**config.mk**
```make
export PLATFORM = asap7
export DESIGN_NAME = pipelined_comparator
export DESIGN_NICKNAME = d
export VERILOG_FILES = /design/src/rtl/cmp_pkg.sv /design/src/rtl/cmp_core.sv /design/src/rtl/pipelined_comparator.sv
export SDC_FILE = /design/constraint.sdc
export NUM_CORES = 1
export LEC_CHECK = 0
export ABC_AREA = 1
export BUFFER_PORTS_ARGS = -buffer_cell BUFx4_ASAP7_75t_R
export CELL_PAD_IN_SITES_DETAIL_PLACEMENT = 2
export CELL_PAD_IN_SITES_GLOBAL_PLACEMENT = 2
export CORE_MARGIN = 1.2
export CORE_UTILIZATION = 33
export CORNER = TC
export CTS_BUF_LIST = BUFx4_ASAP7_75t_R
export DETAILED_ROUTE_END_ITERATION = 7
export PLACE_DENSITY = 0.82
export SKIP_CTS_REPAIR_TIMING = 1
export SYNTH_ARGS = -nofsm -noshare
export SYNTH_HDL_FRONTEND = slang
export SYNTH_SLANG_ARGS = --single-unit
```
**constraint.sdc**
```tcl
# times in ps, capacitances in fF
create_clock -name clk -period 353 [get_ports clk]
set_input_delay 35.3 -clock clk [delete_from_list [all_inputs] [get_ports clk]]
set_output_delay 35.3 -clock clk [all_outputs]
set_load 0.5 [all_outputs]
```
**src/rtl/cmp_pkg.sv**
```systemverilog
// cmp_pkg
// Shared types and helpers for the pipelined comparator.
//   cmp_result_t      : one comparison outcome (equal / greater / less)
//   CMP_DEF_WIDTH     : default operand width
//   CMP_DEF_CNT_WIDTH : default result counter width
//   cmp_sat_inc       : saturating increment for counters up to 32 bits wide
package cmp_pkg;

    typedef enum logic [1:0] {
        CMP_EQ = 2'd0,
        CMP_GT = 2'd1,
        CMP_LT = 2'd2
    } cmp_result_t;

    localparam int CMP_DEF_WIDTH     = 16;
    localparam int CMP_DEF_CNT_WIDTH = 8;

    // Counters are carried through this helper zero-extended to 32 bits.
    // The caller truncates the result back to its own width. The ceiling is
    // 2^width-1, so a counter parks at all-ones instead of wrapping.
    function automatic logic [31:0] cmp_sat_inc(input logic [31:0] value,
                                                 input int          width);
        logic [31:0] max_val;
        max_val = (width >= 32) ? 32'hFFFF_FFFF : ((32'd1 << width) - 32'd1);
        return (value >= max_val) ? max_val : value + 32'd1;
    endfunction

endpackage

```
**src/rtl/cmp_core.sv**
```systemverilog
// cmp_core
// Purely combinational magnitude comparator.
//   WIDTH  : operand width
//   SIGNED : 0 compares as unsigned, 1 compares as two's complement
//   a, b   : operands
//   result : CMP_EQ / CMP_GT / CMP_LT for a relative to b
module cmp_core
    import cmp_pkg::*;
#(
    parameter int WIDTH  = CMP_DEF_WIDTH,
    parameter int SIGNED = 0
) (
    input  logic [WIDTH-1:0] a,
    input  logic [WIDTH-1:0] b,
    output cmp_result_t      result
);

    logic a_greater;

    // The signedness only changes how the ordering is evaluated.
    // Equality is the same bit pattern check in both modes.
    if (SIGNED != 0) begin : g_signed
        assign a_greater = $signed(a) > $signed(b);
    end else begin : g_unsigned
        assign a_greater = a > b;
    end

    always_comb begin
        result = CMP_LT;
        if (a == b) begin
            result = CMP_EQ;
        end else if (a_greater) begin
            result = CMP_GT;
        end
    end

endmodule

```
**src/rtl/pipelined_comparator.sv**
```systemverilog
// pipelined_comparator
// Streaming magnitude comparator. It has a single registered result stage,
// ready/valid flow control and saturating per-class statistics.
// Optional feature macro: CMP_MINMAX_EN enables running min/max of operand a.
// When the macro is undefined, max_a and min_a read as 0.
// Ports:
//   clk, n_rst           : clock, asynchronous active-low reset
//   clear                : synchronous clear of counters, min/max, stats_valid
//   a, b, in_valid       : operand pair and its valid
//   in_ready             : pair can be accepted this cycle
//   out_valid, out_ready : held result handshake
//   gt, lt, eq           : one-hot flags of the held pair
//   gt/lt/eq_count       : saturating per-class counters
//   max_a, min_a         : running max/min of accepted a
//   stats_valid          : at least one pair accepted since reset/clear
module pipelined_comparator
    import cmp_pkg::*;
#(
    parameter int WIDTH     = CMP_DEF_WIDTH,
    parameter int SIGNED    = 0,
    parameter int CNT_WIDTH = CMP_DEF_CNT_WIDTH
) (
    input  logic                 clk,
    input  logic                 n_rst,
    input  logic                 clear,
    input  logic [WIDTH-1:0]     a,
    input  logic [WIDTH-1:0]     b,
    input  logic                 in_valid,
    output logic                 in_ready,
    output logic                 out_valid,
    input  logic                 out_ready,
    output logic                 gt,
    output logic                 lt,
    output logic                 eq,
    output logic [CNT_WIDTH-1:0] gt_count,
    output logic [CNT_WIDTH-1:0] lt_count,
    output logic [CNT_WIDTH-1:0] eq_count,
    output logic [WIDTH-1:0]     max_a,
    output logic [WIDTH-1:0]     min_a,
    output logic                 stats_valid
);

    cmp_result_t ab_result;
    logic        transfer;

    cmp_core #(
        .WIDTH  (WIDTH),
        .SIGNED (SIGNED)
    ) u_cmp_ab (
        .a      (a),
        .b      (b),
        .result (ab_result)
    );

    // The output register is a one-entry buffer. It can take a new pair
    // whenever it is empty or is being drained in this same cycle.
    assign in_ready = !out_valid || out_ready;
    assign transfer = in_valid && in_ready;

    // Result stage. Flags are kept as three separate bits instead of a
    // cmp_result_t, because reset needs all three to be 0.
    always_ff @(posedge clk or negedge n_rst) begin
        if (!n_rst) begin
            out_valid <= 1'b0;
            gt        <= 1'b0;
            lt        <= 1'b0;
            eq        <= 1'b0;
        end else if (transfer) begin
            out_valid <= 1'b1;
            gt        <= (ab_result == CMP_GT);
            lt        <= (ab_result == CMP_LT);
            eq        <= (ab_result == CMP_EQ);
        end else if (out_ready) begin
            out_valid <= 1'b0;
        end
    end

    // Statistics update at transfer time.
    // A clear in the same cycle as a transfer restarts counting with that
    // pair, so its class counter starts at 1 instead of 0.
    always_ff @(posedge clk or negedge n_rst) begin
        if (!n_rst) begin
            gt_count    <= '0;
            lt_count    <= '0;
            eq_count    <= '0;
            stats_valid <= 1'b0;
        end else if (clear) begin
            gt_count    <= (transfer && ab_result == CMP_GT) ? CNT_WIDTH'(1) : '0;
            lt_count    <= (transfer && ab_result == CMP_LT) ? CNT_WIDTH'(1) : '0;
            eq_count    <= (transfer && ab_result == CMP_EQ) ? CNT_WIDTH'(1) : '0;
            stats_valid <= transfer;
        end else if (transfer) begin
            stats_valid <= 1'b1;
            case (ab_result)
                CMP_GT:  gt_count <= CNT_WIDTH'(cmp_sat_inc(32'(gt_count), CNT_WIDTH));
                CMP_LT:  lt_count <= CNT_WIDTH'(cmp_sat_inc(32'(lt_count), CNT_WIDTH));
                default: eq_count <= CNT_WIDTH'(cmp_sat_inc(32'(eq_count), CNT_WIDTH));
            endcase
        end
    end

`ifdef CMP_MINMAX_EN
    logic [WIDTH-1:0] max_q;
    logic [WIDTH-1:0] min_q;
    cmp_result_t      a_vs_max;
    cmp_result_t      a_vs_min;

    cmp_core #(
        .WIDTH  (WIDTH),
        .SIGNED (SIGNED)
    ) u_cmp_max (
        .a      (a),
        .b      (max_q),
        .result (a_vs_max)
    );

    cmp_core #(
        .WIDTH  (WIDTH),
        .SIGNED (SIGNED)
    ) u_cmp_min (
        .a      (a),
        .b      (min_q),
        .result (a_vs_min)
    );

    // The first pair after reset or clear seeds both extremes.
    // stats_valid low means no pair has been seen yet.
    always_ff @(posedge clk or negedge n_rst) begin
        if (!n_rst) begin
            max_q <= '0;
            min_q <= '0;
        end else if (transfer) begin
            if (clear || !stats_valid) begin
                max_q <= a;
                min_q <= a;
            end else begin
                if (a_vs_max == CMP_GT) begin
                    max_q <= a;
                end
                if (a_vs_min == CMP_LT) begin
                    min_q <= a;
                end
            end
        end else if (clear) begin
            max_q <= '0;
            min_q <= '0;
        end
    end

    assign max_a = max_q;
    assign min_a = min_q;
`else
    assign max_a = '0;
    assign min_a = '0;
`endif

endmodule

```
==> metrics, run 1 <==
maxcap violations 0; depth of the CTS H-tree 2; Setup Total Neg Slack 0 ps; Hold Path Origin clear; clock-pin slew on the worst setup and hold paths 19 ps; Layout area overhead 23.9%; LEAKAGE 39.4 nW; Tcrit/Tclk final 0.848; wire length per cell 1.69 µm; Via Count 2966; reg2reg end eq_count[6]$_DFFE_PN0P_; Synth Instances 356; Ports 99; most frequent cells in the layout 72 x BUFx4, 64 x NAND2x1, 54 x INVx1; synth warn 1; fin util 0.416; Mapped Area 41.6 µm²; Worst Setup Start Kind flip-flop; Worst-Margin Slew 107 ps; reg2reg start eq_count[1]$_DFFE_PN0P_; Power Dens Cells 4260 nW/µm²; count of cell types in the netlist 28; global-route wire length before repair 1.47 mm; CTS buffer count 5; RSZ-0062 raised after global routing false; Hold Path Class input pin to flip-flop; Die ar. 186 µm²; WL final 904 µm; Overall Global Routing Usage 0.0618; fmax 3340 MHz; reg-to-reg slack, setup 54 ps; maximum clock path buffer count 2; vias per cell 5.53; Worst Skew 2.75 ps; Worst Hold Path Cells 2; cell count of the worst reg-to-reg path 9; share of cells above drive strength 1 0.273; Routability Congestion 0.528; Crit. End Element flip-flop; Max transition margin 0.666; fin cells 536; Worst Path Arrival 333 ps; GR Overflow Total 0; I/O Buffers 66; Core Area 124 µm²; crit path max fanout 4; # setup viols final 0; Crit Path Class flip-flop to flip-flop; Synth Register Bits 29; CTS Root Cell BUFx4; maximum vdd drop 1.88 mV; DRC 0; largest net degree at the start of global routing 30; Hold Violations, Final 0; max-slew violation count 0; most common cell after layout, fill and taps aside BUFx4; CTS sink count 29; Clock Latency Late Sink 54 ps; placed insts 528; ANT cells 0; post-route antenna net violation count 0; 1st-iter DRT viols 29; syn avg cell area 0.117 µm²; Core Rows 41; height of the die 13.6 µm; hpwl dp 788 µm; sequential element share of the synthesized area 0.265; Post-layout nets 491; status finished, final reports clean; Die Width 13.6 µm; Hold EP gt_count[5]$_DFFE_PN0P_; drt pass-1 iters 2; initial core utilization 0.336; CTS tree done; number of global-route vias before repair 3183; Tmin final 299 ps; CP required 387 ps
==> flip-flops by register name, summed over array words and instances (netlist names) <==
signal and flops:
out_valid 1, lt 1, eq 1, eq_count 8, stats_valid 1, lt_count 8, gt 1, gt_count 8
==> area by class of cell <==
class / instances / area, µm²
fillers: 826 / 72.3
inverters: 60 / 2.73
repair buffers: 69 / 6.98
clock buffers: 6 / 0.612
well taps: 82 / 2.39
flip-flops and latches: 29 / 11.0
tie cells: 61 / 2.67
multi-input cells: 228 / 25.0
clock inverters: 1 / 0.0583
==> synthesized netlist by cell type <==
| cell | count | area share |
|---|---|---|
| AND2x2 | 6 | 0.013 |
| AND2x4 | 1 | 0.0035 |
| AND3x1 | 2 | 0.0042 |
| AO21x1 | 6 | 0.013 |
| AOI211x1 | 1 | 0.0042 |
| AOI21x1 | 31 | 0.087 |
| AOI22x1 | 1 | 0.0035 |
| BUFx2 | 37 | 0.065 |
| DFFASRHQNx1 | 29 | 0.26 |
| INVx1 | 54 | 0.057 |
| INVx2 | 5 | 0.0070 |
| INVx3 | 1 | 0.0018 |
| NAND2x1 | 64 | 0.13 |
| NAND2x2 | 7 | 0.025 |
| NAND3x1 | 4 | 0.015 |
| NOR2x1 | 38 | 0.080 |
| NOR2x2 | 3 | 0.011 |
| OA21x2 | 3 | 0.0074 |
| OAI21x1 | 24 | 0.067 |
| OAI22x1 | 5 | 0.018 |
| OR3x1 | 2 | 0.0042 |
| OR4x1 | 3 | 0.0074 |
| TIEHIx1 | 1 | 0.0011 |
| TIELOx1 | 1 | 0.0011 |
| XNOR2x1 | 2 | 0.0084 |
| XNOR2x2 | 5 | 0.019 |
| XOR2x1 | 3 | 0.013 |
| XOR2x2 | 17 | 0.066 |
==> power breakdown <==
| group | leakage, nW | internal, mW | switching, mW |
|---|---|---|---|
| sequential | 4.27 | 0.0634 | 0.00325 |
| clock | 0.767 | 0.0312 | 0.0333 |
| combinational | 34.3 | 0.0390 | 0.0489 |
==> cell families (layout without fill, tap and decap cells) <==
group | count (synthesis) | count (layout) | share of synthesized area
other | 2 | 61 | 0.00211
flip-flops | 29 | 29 | 0.265
buffers and inverters | 97 | 136 | 0.131
AND/OR/NAND/NOR | 130 | 130 | 0.297
XOR/XNOR | 27 | 27 | 0.106
AO/OA/AOI/OAI | 71 | 71 | 0.200
==> routing by layer <==
metal  GRT usage  vias up  wire length (µm)
M1             -     1186                 -
M2         0.118     1574               316
M3         0.128      153               433
M4        0.0359       53               105
M5        0.0203        0                49
M6             0        0                 0
M7             0        -                 0
==> worst max path at each step <==
stage,start,end,slack (ps),cells past startpoint
detailed placement,lt_count[0]$_DFFE_PN0P_,lt_count[6]$_DFFE_PN0P_,52,8
global route,lt_count[0]$_DFFE_PN0P_,lt_count[6]$_DFFE_PN0P_,38,8
CTS,eq_count[1]$_DFFE_PN0P_,eq_count[6]$_DFFE_PN0P_,55,9
floorplan,eq_count[1]$_DFFE_PN0P_,eq_count[6]$_DFFE_PN0P_,69,9
global placement,lt_count[0]$_DFFE_PN0P_,lt_count[4]$_DFFE_PN0P_,60,8
finish,eq_count[1]$_DFFE_PN0P_,eq_count[6]$_DFFE_PN0P_,54,9
==> through the flow <==
step	setup WS, ps	cell area [µm²]	hold slack [ps]	total power, mW
finish	53.8	51.5	5.66	0.219
global route	38.3	51.5	4.36	0.230
CTS	54.6	51.4	-7.40	0.221
detailed placement	52.3	50.7	53.3	0.157
global placement	59.6	50.7	52.7	0.156
floorplan	69.3	44.1	14.1	0.132
==> worst max-delay path, stage by stage, from the launching register on <==
cell and delay (ps):
DFFASRHQNx1 74, NOR2x1 27, NAND2x2 21, NOR2x1 17
NAND2x1 28, NOR2x1 26, NAND2x1 29, NOR2x1 15
OR3x1 30, OAI21x1 13
Power figures use the tool's default switching activity.
==> run 2: changes to the inputs <==
Settings changed: CORE_UTILIZATION 33 to 29, PLACE_DENSITY 0.82 to 0.77.
Clock period 353 ps to 270 ps, I/O delays scaled along.
==> run 2 against run 1 <==
Against the previous run:
- the flow now finishes with violations (negative setup slack)
- clock power up 32%
- via count up 3.4%
- global-route usage down 0.65 points
- flip-flop and latch count unchanged
- setup slack worse by 56 ps
- die area up 11%
- critical path depth down 1
- sequential power up 29%
- core utilization down 2.0 points
- clock skew about the same
==> metrics, run 2 (synthesis gave the netlist of run 1 again) <==
max incr delay on CP 65 ps; Routability Congestion 0.531; Clock Latency Late Sink 54 ps; number of global-route vias before repair 3225; initial core utilization 0.301; CTS tree done; Core Area 138 µm²; Power Dens Cells 5440 nW/µm²; drt pass-1 iters 2; LEAKAGE 45.7 nW; maxcap violations 0; # setup viols final 4; Die ar. 206 µm²; Crit Path Class flip-flop to flip-flop; post-route antenna net violation count 0; most common cell after layout, fill and taps aside BUFx4; WL final 941 µm; Overall Global Routing Usage 0.0553; fmax 3670 MHz; cell mode on critical path NAND2x1; Hold Violations, Final 0; CTS buffer count 5; Ports 99; placed insts 553; Die Width 14.4 µm; Crit. End Element flip-flop; wire length per cell 1.65 µm; 1st-iter DRT viols 36; crit path max fanout 7; CTS Root Cell BUFx4; CP cell instances NOR2x1, NAND2x1, NOR2x1, NAND2x1, OR4x2, AOI21x1, OAI21x1, NAND2x1; Tmin final 273 ps; Via Count 3068; Design Area, Final 54.6 µm²; Core Rows 43; Worst Setup Start Kind flip-flop; Cell Area, Placed 52.9 µm²; height of the die 14.4 µm; Post-layout nets 523; max-slew violation count 0; Critical-path top delay cell DFFASRHQNx1; global-route wire length before repair 1.51 mm; Worst Skew 2.79 ps; PnR Total Power 297 µW; DRC 0; depth of the CTS H-tree 2; CTS sink count 29; vias per cell 5.36; I/O Buffers 66; Hold Path Class input pin to flip-flop; RSZ-0062 raised after global routing true; Tcrit/Tclk final 1.01; Filler Cell Count 949; ANT cells 0; Layout area overhead 31.5%; violated checks negative setup slack; clock-pin slew on the worst setup and hold paths 19 ps; share of cells above drive strength 1 0.327; CP delay by family, top simple AND/OR/NAND/NOR gates; Max transition margin 0.713; maximum vdd drop 1.97 mV; largest net degree at the start of global routing 30; fin cells 572; Worst Path Arrival 309 ps; critical path buffer and inverter count 0; status finished, violations left; CP required 306 ps; maximum clock path buffer count 2; GR Overflow Total 0; Worst-Margin Slew 92.0 ps; Top Registers eq_count (8), gt_count (8), lt_count (8); most frequent cells in the layout 72 x BUFx4, 64 x NAND2x1, 53 x INVx1; Setup WS post-layout -2.61 ps; hpwl dp 792 µm
[run 2: power by group]
part	switching, mW	internal (mW)
logic	0.0673	0.0590
registers	0.00288	0.0828
clock network	0.0440	0.0409
total	0.114	0.183
[run 2: stage by stage]
step | setup TNS [ps] | utilization | setup slack [ps] | hold slack, ps
after floorplan | -34.8 | - | -13.7 | 5.84
after global placement | -21.0 | 0.384 | -4.28 | 44.9
after detailed placement | -70.5 | 0.384 | -11.6 | 43.9
after CTS | -57.2 | 0.389 | -12.5 | -17.2
after global routing | -151 | 0.396 | -16.2 | 9.66
final | -7.37 | 0.396 | -2.61 | 9.48
[run 2: final timing paths]
path / from / slack [ps] / cells after the start / endpoint
max in group asynchronous: n_rst / 201 / 4 / eq_count[5]$_DFFE_PN0P_
worst min-delay path: out_ready / 9 / 3 / out_valid$_DFFE_PN0P_
worst min register to register: eq_count[2]$_DFFE_PN0P_ / 58 / 1 / eq_count[2]$_DFFE_PN0P_
worst max-delay path: lt_count[1]$_DFFE_PN0P_ / -3 / 8 / lt_count[5]$_DFFE_PN0P_
min in group asynchronous: n_rst / 12 / 3 / lt_count[2]$_DFFE_PN0P_
worst max register to register: lt_count[1]$_DFFE_PN0P_ / -3 / 8 / lt_count[5]$_DFFE_PN0P_
[run 2: cell type report]
type / instances / area (µm²) / area share
well taps: 86 / 2.51 / 0.0459
inverters: 60 / 2.74 / 0.0502
tie cells: 61 / 2.67 / 0.0488
repair buffers: 101 / 9.97 / 0.183
multi-input cells: 228 / 25.1 / 0.459
clock inverters: 1 / 0.0583 / 0.00107
clock buffers: 6 / 0.612 / 0.0112
flip-flops and latches: 29 / 11.0 / 0.201
[run 2: worst register-to-register path, stage by stage (launching register included)]
cell and delay (ps):
DFFASRHQNx1 65, NOR2x1 24, NAND2x1 16, NOR2x1 16, NAND2x1 17, OR4x2 65
AOI21x1 22, OAI21x1 16, NAND2x1 13
[run 2: metal layers]
metal	vias to the layer above	share of wire	GRT usage	wire [µm]
M1	1251	-	-	-
M2	1641	0.41	0.118	384
M3	125	0.49	0.113	462
M4	51	0.050	0.0182	47
M5	0	0.049	0.0190	46
M6	0	0	0	0
M7	-	0	0	0
==> run 3: changes to the inputs <==
Settings changed: ABC_AREA 1 to default, CORE_ASPECT_RATIO from default to 1.25, CORE_UTILIZATION 29 to 28.
==> run 3 against run 2 <==
Against the previous run:
- the run still ends with negative setup slack unresolved
- area after synthesis is 20% lower
- via count is 12% lower
- maximum frequency decreased by 0.49%
- setup slack got worse by 1.4 ps
- critical endpoint unchanged
- cell area down 14%
- die area shrank 14%
- largest power group unchanged
- clock power down 0.7%
- core utilization rose by 1.5 points
==> metrics, run 3 <==
most frequent cells in the layout 72 x BUFx4, 52 x INVx1, 41 x BUFx3; global-route wire length before repair 1.41 mm; reg2reg end lt_count[5]$_DFFE_PN0P_; CTS tree done; Ports 99; maximum clock path buffer count 2; cell count of the worst reg-to-reg path 6; max incr delay on CP 65 ps; depth of the CTS H-tree 2; Clock Latency Late Sink 55 ps; 1st-iter DRT viols 57; most common cell in the netlist INVx1; Area contributors post-synth DFFASRHQNx1 33%, BUFx2 7.9%, INVx1 7.0%; violated checks negative setup slack; Max transition margin 0.712; RSZ-0062 raised after global routing true; vias per cell 5.50; Filler Cell Count 744; initial core utilization 0.289; syn avg cell area 0.128 µm²; Worst Hold Path Cells 2; fraction of registers with async set/reset 1.00; maximum vdd drop 1.90 mV; Crit. End Element flip-flop; CTS Root Cell BUFx4; Tmin final 274 ps; Worst Skew 2.91 ps; Overall Global Routing Usage 0.0622; Cell Area, Placed 45.7 µm²; Hold Path Class input pin to flip-flop; Worst Path Arrival 311 ps; fmax 3650 MHz; Routability Congestion 0.551; Layout area overhead 42.2%; CTS buffer count 5; Tcrit/Tclk final 1.01; GR Overflow Total 0; number of global-route vias before repair 2818; Mapped Area 33.2 µm²; fin cells 489; Die Width 12.1 µm; hpwl dp 731 µm; drt pass-1 iters 4; CP required 307 ps; ANT cells 0; crit path max fanout 4; most common cell after layout, fill and taps aside BUFx4; post-synth top area cell DFFASRHQNx1; post-route antenna net violation count 0; max-slew violation count 0; WL final 880 µm; Via Count 2689; Top Registers eq_count (8), gt_count (8), lt_count (8); synth warn 1; count of cell types in the netlist 45; sequential element share of the synthesized area 0.331; Worst-Margin Slew 92.0 ps; cell mode on critical path OR3x1; Die ar. 177 µm²; Hold Path Origin clear; Worst Setup Start Kind flip-flop; Design Area, Final 47.2 µm²; clock-pin slew on the worst setup and hold paths 19 ps; CTS sink count 29; Core Area 115 µm²; Synth Instances 259; share of cells above drive strength 1 0.436; CP cell instances OR3x1, OR2x2, OR3x1, OR3x1, AND3x4, AOI221x1; wire length per cell 1.80 µm; Core Rows 44; DRC 0; placed insts 472; height of the die 14.6 µm; Primary FF master, synth DFFASRHQNx1; Setup WS post-layout -3.96 ps; PnR Total Power 259 µW; LEAKAGE 39.4 nW; Hold EP lt_count[2]$_DFFE_PN0P_; # setup viols final 6; Post-layout nets 438; Critical-path top delay cell DFFASRHQNx1; Crit Path Class flip-flop to flip-flop; Hold Violations, Final 0; dpl ws -47.8 ps; reg2reg start lt_count[2]$_DFFE_PN0P_; I/O Buffers 66; fin util 0.411; Power Dens Cells 5500 nW/µm²; largest net degree at the start of global routing 30; area share of the largest cell type after synthesis 0.331; status finished, violations left; Synth Register Bits 29; list of most frequent post-synthesis cells 53 x INVx1, 36 x BUFx2, 29 x DFFASRHQNx1, 14 x OR3x1, 11 x OA211x2; reg-to-reg slack, setup -4 ps; maxcap violations 0
## run 3: cell count changes after synthesis, moves of 8 or more
cell	previous run	this run
NAND2x1	64	4
NOR2x1	38	8
AOI21x1	31	2
XOR2x2	17	0
OAI21x1	24	9
OR3x1	2	14
OA211x2	0	11
OR2x2	0	8
## run 3: through the flow
step | hold WS [ps] | setup TNS [ps]
final | 2.84 | -13.8
after global routing | 0.376 | -44.2
after CTS | -17.4 | -8.47
after floorplan | 5.84 | -109
after global placement | 44.5 | -689
after detailed placement | 44.4 | -778
## run 3: how the worst max path moves through the flow
stage	start	endpoint	slack [ps]	depth (start not counted)
after detailed placement	a[3]	gt_count[5]$_DFFE_PN0P_	-48	10
final	lt_count[2]$_DFFE_PN0P_	lt_count[5]$_DFFE_PN0P_	-4	6
after CTS	lt_count[1]$_DFFE_PN0P_	lt_count[5]$_DFFE_PN0P_	-4	6
after global routing	lt_count[1]$_DFFE_PN0P_	lt_count[5]$_DFFE_PN0P_	-9	6
after global placement	b[3]	gt_count[4]$_DFFE_PN0P_	-43	10
after floorplan	gt_count[0]$_DFFE_PN0P_	gt_count[4]$_DFFE_PN0P_	-16	7
## run 3: cell families (layout without fill, tap and decap cells)
| logic type | after synthesis | after routing | synth area share |
|---|---|---|---|
| adder cells (fa/ha/maj) | 2 | 2 | 0.00791 |
| buffers and inverters | 93 | 176 | 0.167 |
| flip-flops | 29 | 29 | 0.331 |
| XOR/XNOR | 13 | 13 | 0.0646 |
| other | 2 | 61 | 0.00264 |
| AND/OR/NAND/NOR | 61 | 61 | 0.189 |
| AO/OA/AOI/OAI | 59 | 59 | 0.238 |
## run 3: final cells by class
type                    count  area (µm²)  area share
inverters                  53        2.33      0.0494
repair buffers            116        11.3       0.240
multi-input cells         135        16.6       0.352
flip-flops and latches     29        11.0       0.233
clock inverters             1      0.0583     0.00124
well taps                  88        2.57      0.0544
clock buffers               6       0.612      0.0130
tie cells                  61        2.67      0.0565
## run 3: worst max-delay path: cells and delay by family, from the launching register on
kind	cells	cell delay, ps
AND/OR/NAND/NOR	5	173
AO/OA/AOI/OAI	1	18
flip-flops	1	65
## run 3: report_power, final
group          internal [mW]  total, mW  switching (mW)  leakage [nW]
clock network         0.0408     0.0843          0.0434         0.767
logic                 0.0499     0.0929          0.0429          34.3
registers             0.0802     0.0823         0.00206          4.27
## run 3: routing by layer
layer	wire length, µm	global-route usage	vias up
M3	448	0.137	150
M7	0	0	-
M6	0	0	0
M4	94	0.0352	44
M2	299	0.108	1440
M5	37	0.0210	0
M1	-	-	1055
